[config.mk]
export PLATFORM = asap7
export DESIGN_NAME = layer_argmax
export DESIGN_NICKNAME = d
export VERILOG_FILES = /design/src/rtl/nn_pkg.sv /design/src/rtl/argmax_cmp.sv /design/src/rtl/layer_argmax.sv
export SDC_FILE = /design/constraint.sdc
export NUM_CORES = 1
export LEC_CHECK = 0
export BUFFER_PORTS_ARGS = -buffer_cell BUFx2_ASAP7_75t_R
export CORE_UTILIZATION = 45
export CORNER = WC
export CTS_CLUSTER_SIZE = 40
export DETAILED_ROUTE_END_ITERATION = 6
export PLACE_DENSITY = 0.67
export SLEW_MARGIN = 20
export SYNTH_ARGS = -nofsm -noshare
export SYNTH_HDL_FRONTEND = slang
export SYNTH_SLANG_ARGS = --single-unit
[constraint.sdc]
# times in ps, capacitances in fF
create_clock -name clk -period 680 [get_ports clk]
set_clock_uncertainty 10 [all_clocks]
set_input_delay 34 -clock clk [delete_from_list [all_inputs] [get_ports clk]]
set_output_delay 34 -clock clk [all_outputs]
set_load 10 [all_outputs]
[src/rtl/nn_pkg.sv]
// Shared types and constants for the output-layer classification stages:
// argmax FSM state, default frame geometry and an index-width helper.
package nn_pkg;

  typedef enum logic {
    COLLECT = 1'b0,
    RESULT  = 1'b1
  } argmax_state_t;

  localparam int NN_DATA_WIDTH  = 16;
  localparam int NN_NUM_NEURONS = 10;

  // Bits needed to hold indices 0..n-1; never narrower than one bit.
  function automatic int idx_width(input int n);
    int w;
    w = 1;
    while ((1 << w) < n) w++;
    return w;
  endfunction

endpackage

[src/rtl/argmax_cmp.sv]
// Combinational signed strict-greater compare with index select for the
// running argmax. A tie keeps the current best, so the lower index wins.
module argmax_cmp #(
  parameter int DATA_WIDTH = 16,
  parameter int IDX_WIDTH  = 4
) (
  input  logic                  first,
  input  logic [DATA_WIDTH-1:0] cand_data,
  input  logic [IDX_WIDTH-1:0]  cand_idx,
  input  logic [DATA_WIDTH-1:0] best_data,
  input  logic [IDX_WIDTH-1:0]  best_idx,
  output logic [DATA_WIDTH-1:0] win_data,
  output logic [IDX_WIDTH-1:0]  win_idx
);

  always_comb begin
    win_data = best_data;
    win_idx  = best_idx;
    if (first || ($signed(cand_data) > $signed(best_data))) begin
      win_data = cand_data;
      win_idx  = cand_idx;
    end
  end

endmodule

[src/rtl/layer_argmax.sv]
// Streaming argmax over one frame of signed neuron outputs, result handed on
// with valid/ready. Define LAYER_ARGMAX_SCORE_EN to expose the winning value.
module layer_argmax
  import nn_pkg::*;
#(
  parameter int NUM_NEURONS = NN_NUM_NEURONS,
  parameter int DATA_WIDTH  = NN_DATA_WIDTH,
  parameter int IDX_WIDTH   = idx_width(NUM_NEURONS)
) (
  input  logic                  clk,
  input  logic                  rst,
  input  logic                  in_valid,
  output logic                  in_ready,
  input  logic [DATA_WIDTH-1:0] in_data,
  input  logic                  in_last,
  output logic                  out_valid,
  input  logic                  out_ready,
  output logic [IDX_WIDTH-1:0]  out_index,
`ifdef LAYER_ARGMAX_SCORE_EN
  output logic [DATA_WIDTH-1:0] out_max,
`endif
  output logic                  out_len_err,
  output argmax_state_t         dbg_state
);

  // Handshake rule: a beat moves when in_valid && in_ready, a result moves
  // when out_valid && out_ready; both ready/valid outputs come from flops.
  localparam int CNT_W = IDX_WIDTH + 1;
  localparam logic [CNT_W-1:0] LAST_CNT = CNT_W'(NUM_NEURONS - 1);

  argmax_state_t         state_q, state_d;
  logic [CNT_W-1:0]      beat_cnt_q, beat_cnt_d;
  logic [DATA_WIDTH-1:0] max_q, max_d;
  logic [IDX_WIDTH-1:0]  idx_q, idx_d;
  logic                  in_ready_q, in_ready_d;
  logic                  out_valid_q, out_valid_d;
  logic [IDX_WIDTH-1:0]  out_index_q, out_index_d;
  logic                  len_err_q, len_err_d;
  logic [DATA_WIDTH-1:0] out_max_q, out_max_d;

  logic                  accept;
  logic                  at_last_cnt;
  logic [DATA_WIDTH-1:0] win_data;
  logic [IDX_WIDTH-1:0]  win_idx;

  assign accept      = in_valid && in_ready_q;
  assign at_last_cnt = (beat_cnt_q == LAST_CNT);

  argmax_cmp #(
    .DATA_WIDTH (DATA_WIDTH),
    .IDX_WIDTH  (IDX_WIDTH)
  ) u_cmp (
    .first     (beat_cnt_q == '0),
    .cand_data (in_data),
    .cand_idx  (beat_cnt_q[IDX_WIDTH-1:0]),
    .best_data (max_q),
    .best_idx  (idx_q),
    .win_data  (win_data),
    .win_idx   (win_idx)
  );

  always_comb begin
    state_d     = state_q;
    beat_cnt_d  = beat_cnt_q;
    max_d       = max_q;
    idx_d       = idx_q;
    in_ready_d  = in_ready_q;
    out_valid_d = out_valid_q;
    out_index_d = out_index_q;
    len_err_d   = len_err_q;
    out_max_d   = out_max_q;
    case (state_q)
      COLLECT: begin
        if (accept) begin
          max_d      = win_data;
          idx_d      = win_idx;
          beat_cnt_d = beat_cnt_q + 1'b1;
          // Frame ends on in_last or on the full count, whichever is first.
          if (in_last || at_last_cnt) begin
            state_d     = RESULT;
            beat_cnt_d  = '0;
            in_ready_d  = 1'b0;
            out_valid_d = 1'b1;
            out_index_d = win_idx;
            out_max_d   = win_data;
            len_err_d   = (in_last != at_last_cnt);
          end
        end
      end
      RESULT: begin
        if (out_ready) begin
          state_d     = COLLECT;
          in_ready_d  = 1'b1;
          out_valid_d = 1'b0;
        end
      end
      default: state_d = COLLECT;
    endcase
  end

  always_ff @(posedge clk or negedge rst) begin
    if (!rst) begin
      state_q     <= COLLECT;
      beat_cnt_q  <= '0;
      max_q       <= '0;
      idx_q       <= '0;
      in_ready_q  <= 1'b1;
      out_valid_q <= 1'b0;
      out_index_q <= '0;
      len_err_q   <= 1'b0;
      out_max_q   <= '0;
    end else begin
      state_q     <= state_d;
      beat_cnt_q  <= beat_cnt_d;
      max_q       <= max_d;
      idx_q       <= idx_d;
      in_ready_q  <= in_ready_d;
      out_valid_q <= out_valid_d;
      out_index_q <= out_index_d;
      len_err_q   <= len_err_d;
      out_max_q   <= out_max_d;
    end
  end

  assign in_ready    = in_ready_q;
  assign out_valid   = out_valid_q;
  assign out_index   = out_index_q;
  assign out_len_err = len_err_q;
  assign dbg_state   = state_q;
`ifdef LAYER_ARGMAX_SCORE_EN
  assign out_max     = out_max_q;
`else
  logic unused_max;
  assign unused_max = ^out_max_q;
`endif

endmodule

Word level (Yosys, flattened, before mapping)
Index checks and enable logic that the tools add are counted.
{ "totals": {"inputBits": 21, "ff_bits": 33, "word_cells": 38, "out_inout_bits": 8} }
{ "classes": {"addsub": 1, "n_mux": 14, "n_bitwise": 1, "magnitude_cmp": 1, "n_reduce_logical": 8, "n_eq_ne": 5} }
{ "op_table": {"columns": ["operator", "count"], "rows": [
  ["16-bit greater-than comparator", 1],
  ["1-bit two-way mux", 9],
  ["3-bit AND reduction", 3],
  ["2-bit != test (second input constant)", 3],
  ["1-bit one-hot mux with 2 select lines", 3],
  ["5-bit by 1-bit adder with 5-bit output (second input constant)", 1],
  ["5-bit by 4-bit == test with 1-bit output (second input constant)", 1],
  ["5-bit logical NOT", 1],
  ["5-bit two-way mux", 1],
  ["4-bit two-way mux", 1],
  ["1-bit logical OR", 2],
  ["2-bit AND reduction", 1],
  ["1-bit logical AND", 1],
  ["1-bit != test", 1],
  ["1-bit NOT", 1]
]} }

Depth between registers and ports, before layout
{ "depth": {"depth_word": 5, "depth_mapped": 9, "mapped_depth_nobuf": 7} }

Modules after synthesis
From an unflattened synthesis, not the netlist that was laid out.
{ "hier_totals": {"cells_unflattened": 259, "hier_area_um2": 33.869} }
{ "modules_own_cells": {"columns": ["module", "area_each_um2", "cells_each", "n_inst", "seq_area_each_um2"], "rows": [
  ["layer_argmax", 22.074, 150, 1, 12.510],
  ["argmax_cmp", 11.795, 109, 1, 0.000]
]} }

Worst setup path after synthesis
No wires, ideal clock.
{ "synth_path": {"kind": "reg2reg", "from": "reg max_q[14]", "to": "reg idx_q[0]", "stages_incl_launch_ff": 10, "path_slack_ps": 182.3, "synth_period_minus_slack_ps": 497.7, "required_ps": 636.7, "arrival_time_ps": 454.5, "setup_ps": 33.3, "n_path_buf": 2, "path_cell_list": "DFFASRHQNx1 > XOR2x1 > AND4x1 > AND5x2 > AO32x1 > AOI21x1 > OAI21x1 > BUFx3 > AO32x1 > BUFx2"} }
{ "synth_between": {"elab_chain_len": 3} }
{ "synth_rtl": {"columns": ["element", "line_no", "text"], "rows": [
  ["from (decl)", "layer_argmax.sv:33", "logic [DATA_WIDTH-1:0] max_q, max_d;"],
  ["from (signal assigned)", "layer_argmax.sv:115", "max_q <= max_d;"],
  ["16-bit greater-than comparator", "argmax_cmp.sv:19", "if (first || ($signed(cand_data) > $signed(best_data))) begin"],
  ["1-bit logical OR", "argmax_cmp.sv:19", null],
  ["4-bit two-way mux", "argmax_cmp.sv:19", null],
  ["to (signal assigned)", "layer_argmax.sv:116", "idx_q <= idx_d;"],
  ["to (decl)", "layer_argmax.sv:34", "logic [IDX_WIDTH-1:0] idx_q, idx_d;"]
]} }
No other way between the ends.
A chain may end at the register's enable or synchronous reset.

Worst setup path in the final report
{ "layout_path": {"from": "reg max_q[14]", "to": "reg idx_q[3]"} }
The elaborated chain is that of the path after synthesis.

==> results.json <==
{
  "commonest_cells_in_the_netlist": "33 x DFFASRHQNx1, 30 x INVx1, 27 x OA211x2",
  "worstPathMaxFanout": 20,
  "drtAntennaViolNets": 0,
  "floorplan.initialDensity": 0.4657,
  "endpoint_kind": "flop",
  "flops_latches_synth": 33,
  "slew-limit-headroom": 0.2848,
  "core-area_um2": 62.58,
  "drt-total-wl_um": 528,
  "postSynth.asyncResetShare": 1.000,
  "die-height_um": 10.05,
  "timing.fmax_mhz": 1791,
  "cts_buffers": 5,
  "first_global_vias": 1940,
  "syn_inst": 200,
  "num_vias": 2098,
  "slew_at_the_pin_with_the_worst_max_slew_slack_ps": 228.9,
  "layout-area-overhead-vs-synth_pct": 20.11,
  "worst-endpoint-arrival_ps": 598,
  "htreeDepth": 2,
  "pwr_density_cell_nw_per_um2": 7058,
  "die_width_um": 10.05,
  "detailed_place.area_um2": 33.65,
  "finalSetupViolations": 0,
  "synth.top_cells.by_area": "DFFASRHQNx1 43%, OA211x2 11%, XOR2x2 6.1%, AO21x1 5.4%, INVx1 4.5%",
  "global_route.usage.total": 0.06814,
  "place_congestion": 0.5269,
  "finalMaxSlewViolations": 0,
  "n_antenna_cell": 0,
  "clk_latency_ps": 77,
  "synthDominantCellAreaShare": 0.4292,
  "clk_transition_reported_paths_ps": 48,
  "top_level_ports": 29,
  "cap_viol_max_count": 0,
  "top_layer": "M5",
  "synthMostInstantiatedCell": "DFFASRHQNx1",
  "ctsLongestPathBuffers": 2,
  "grt.overflow.total": 0,
  "fillerInstances": 353,
  "detailedPlacementHpwl_um": 363,
  "drc": 0,
  "wl_m2_um": 200,
  "clock_tree.root_cell": "BUFx2",
  "critical_path_class": "reg2reg",
  "cts_sinks": 33,
  "post_synth.cell_area_avg_um2": 0.1457,
  "fp.dieArea_um2": 100.9,
  "p_leak_nw": 316.3,
  "dr.first_iter.drc_count": 46,
  "finalHoldViolations": 0,
  "worst_ep_required_time_ps": 720,
  "yosys_warnings": 1,
  "synth_flop_cell": "DFFASRHQNx1",
  "port_buffers": 28,
  "drive_gt1_frac": 0.3820,
  "run_status": "completed",
  "cts_tree": "done",
  "ff_latch_area_um2": 12.51,
  "rsz0062_at_grt": "false",
  "placement_rows": 29,
  "fin_nets": 287,
  "multiInputGateArea_um2": 14.43,
  "synth.distinct_cells": 27,
  "netlist_area_um2": 29.15,
  "yosys.area.top_type": "DFFASRHQNx1",
  "wl_per_cell_um": 1.625,
  "grt_first_pass_wirelength_um": 885,
  "ir_drop_mv": 1.562,
  "final_area_um2": 35.01,
  "grt_max_degree": 34,
  "wl_m4_um": 48,
  "synth_sequential_area_ratio": 0.4292,
  "via_per_inst": 6.455,
  "first_pass_iters": 4,
  "setup-tns-final_ps": 0,
  "final_min_period_over_clock_period": 0.8210,
  "hp-class": "in2reg",
  "shortest_period_the_worst_path_allows_ps": 558.3,
  "critical_path_start_type": "flop",
  "dr_wl_m3_um": 255
}
kinds of logic after synthesis:
group,after synthesis,share of synthesized area
AOI/OAI and AO/OA,72,0.2851
xor gates and xnor gates,15,0.08454
adders and majority gates,2,0.009005
buffers and inverters,41,0.07404
DFF,33,0.4292
other,1,0.001501
and+or+nand+nor,36,0.1166
layer usage:
| metal | vias up | GRT usage |
|---|---|---|
| M1 | 794 | - |
| M2 | 1175 | 0.1497 |
| M3 | 109 | 0.1320 |
| M4 | 20 | 0.02449 |
| M5 | 0 | 0.02766 |
| M6 | 0 | 0 |
| M7 | - | 0 |
timing repair:
item,in CTS,in global routing
resized for setup,0,0
hold endpoints to repair,37,0
hold buffers,7,0
setup buffers,0,0
through the flow:
stage                     cells  hold WS (ps)  power [mW]    util  setup WS (ps)
final                       325         2.549      0.2471  0.5594          121.7
after global routing        325        0.2622      0.2566  0.5594          95.65
after CTS                   325         2.273      0.2479  0.5594          119.6
after detailed placement    310         45.62      0.2155  0.5377          125.1
after global placement      310         45.18      0.2150  0.5377          129.9
after floorplan             232        -18.84      0.1999       -          182.3
worst paths after layout:
path | from | end | slack, ps | cells after the start
min | in_data[7] | max_q[7] | 3 | 4
max in group asynchronous | rst | in_ready | 555 | 2
min in group asynchronous | rst | beat_cnt_q[4] | 3 | 2
min reg2reg | out_index[3] | out_index[3] | 73 | 1
max | max_q[14] | idx_q[3] | 122 | 7
max reg2reg | max_q[14] | idx_q[3] | 122 | 7
critical path, stage by stage, from the launching register on:
cell         delay, ps
DFFASRHQNx1        114
XOR2x1              42
AND4x1              59
AND5x2              57
AO32x1              44
AOI21x1             20
OAI21x1            108
AO32x1              77
state kept, by name (all words and copies together), names as in the netlist:
name / cells
idx_q: 4
out_index: 4
beat_cnt_q: 5
in_ready: 1
max_q: 16
out_len_err: 1
out_valid: 1
dbg_state: 1
layout by cell type (no fill, tap or decap), types with 6 or more instances in the layout:
cell         count
XOR2x2          11
AND2x2          10
AND3x1           7
AOI21x1          6
OA211x2         27
INVx1           30
DFFASRHQNx1     33
AO21x1          18
TIEHIx1         33
BUFx2           44
power by group:
| group | total, mW | leakage (nW) | switching, mW | internal, mW |
|---|---|---|---|---|
| Clock | 0.0319 | 14.1 | 0.0153 | 0.0166 |
| Sequential | 0.0895 | 76.5 | 0.0187 | 0.0708 |
| Combinational | 0.126 | 226 | 0.0691 | 0.0564 |
| Total | 0.247 | 316 | 0.103 | 0.144 |
cell type report:
cell class / instances / area share
tap: 58 / 0.04831
clock buffer: 8 / 0.02416
inverter: 30 / 0.03748
multi-input combinational: 125 / 0.4123
tie: 33 / 0.04123
sequential: 33 / 0.3573
timing repair buffer: 38 / 0.07913
Power figures use the tool's default switching activity.
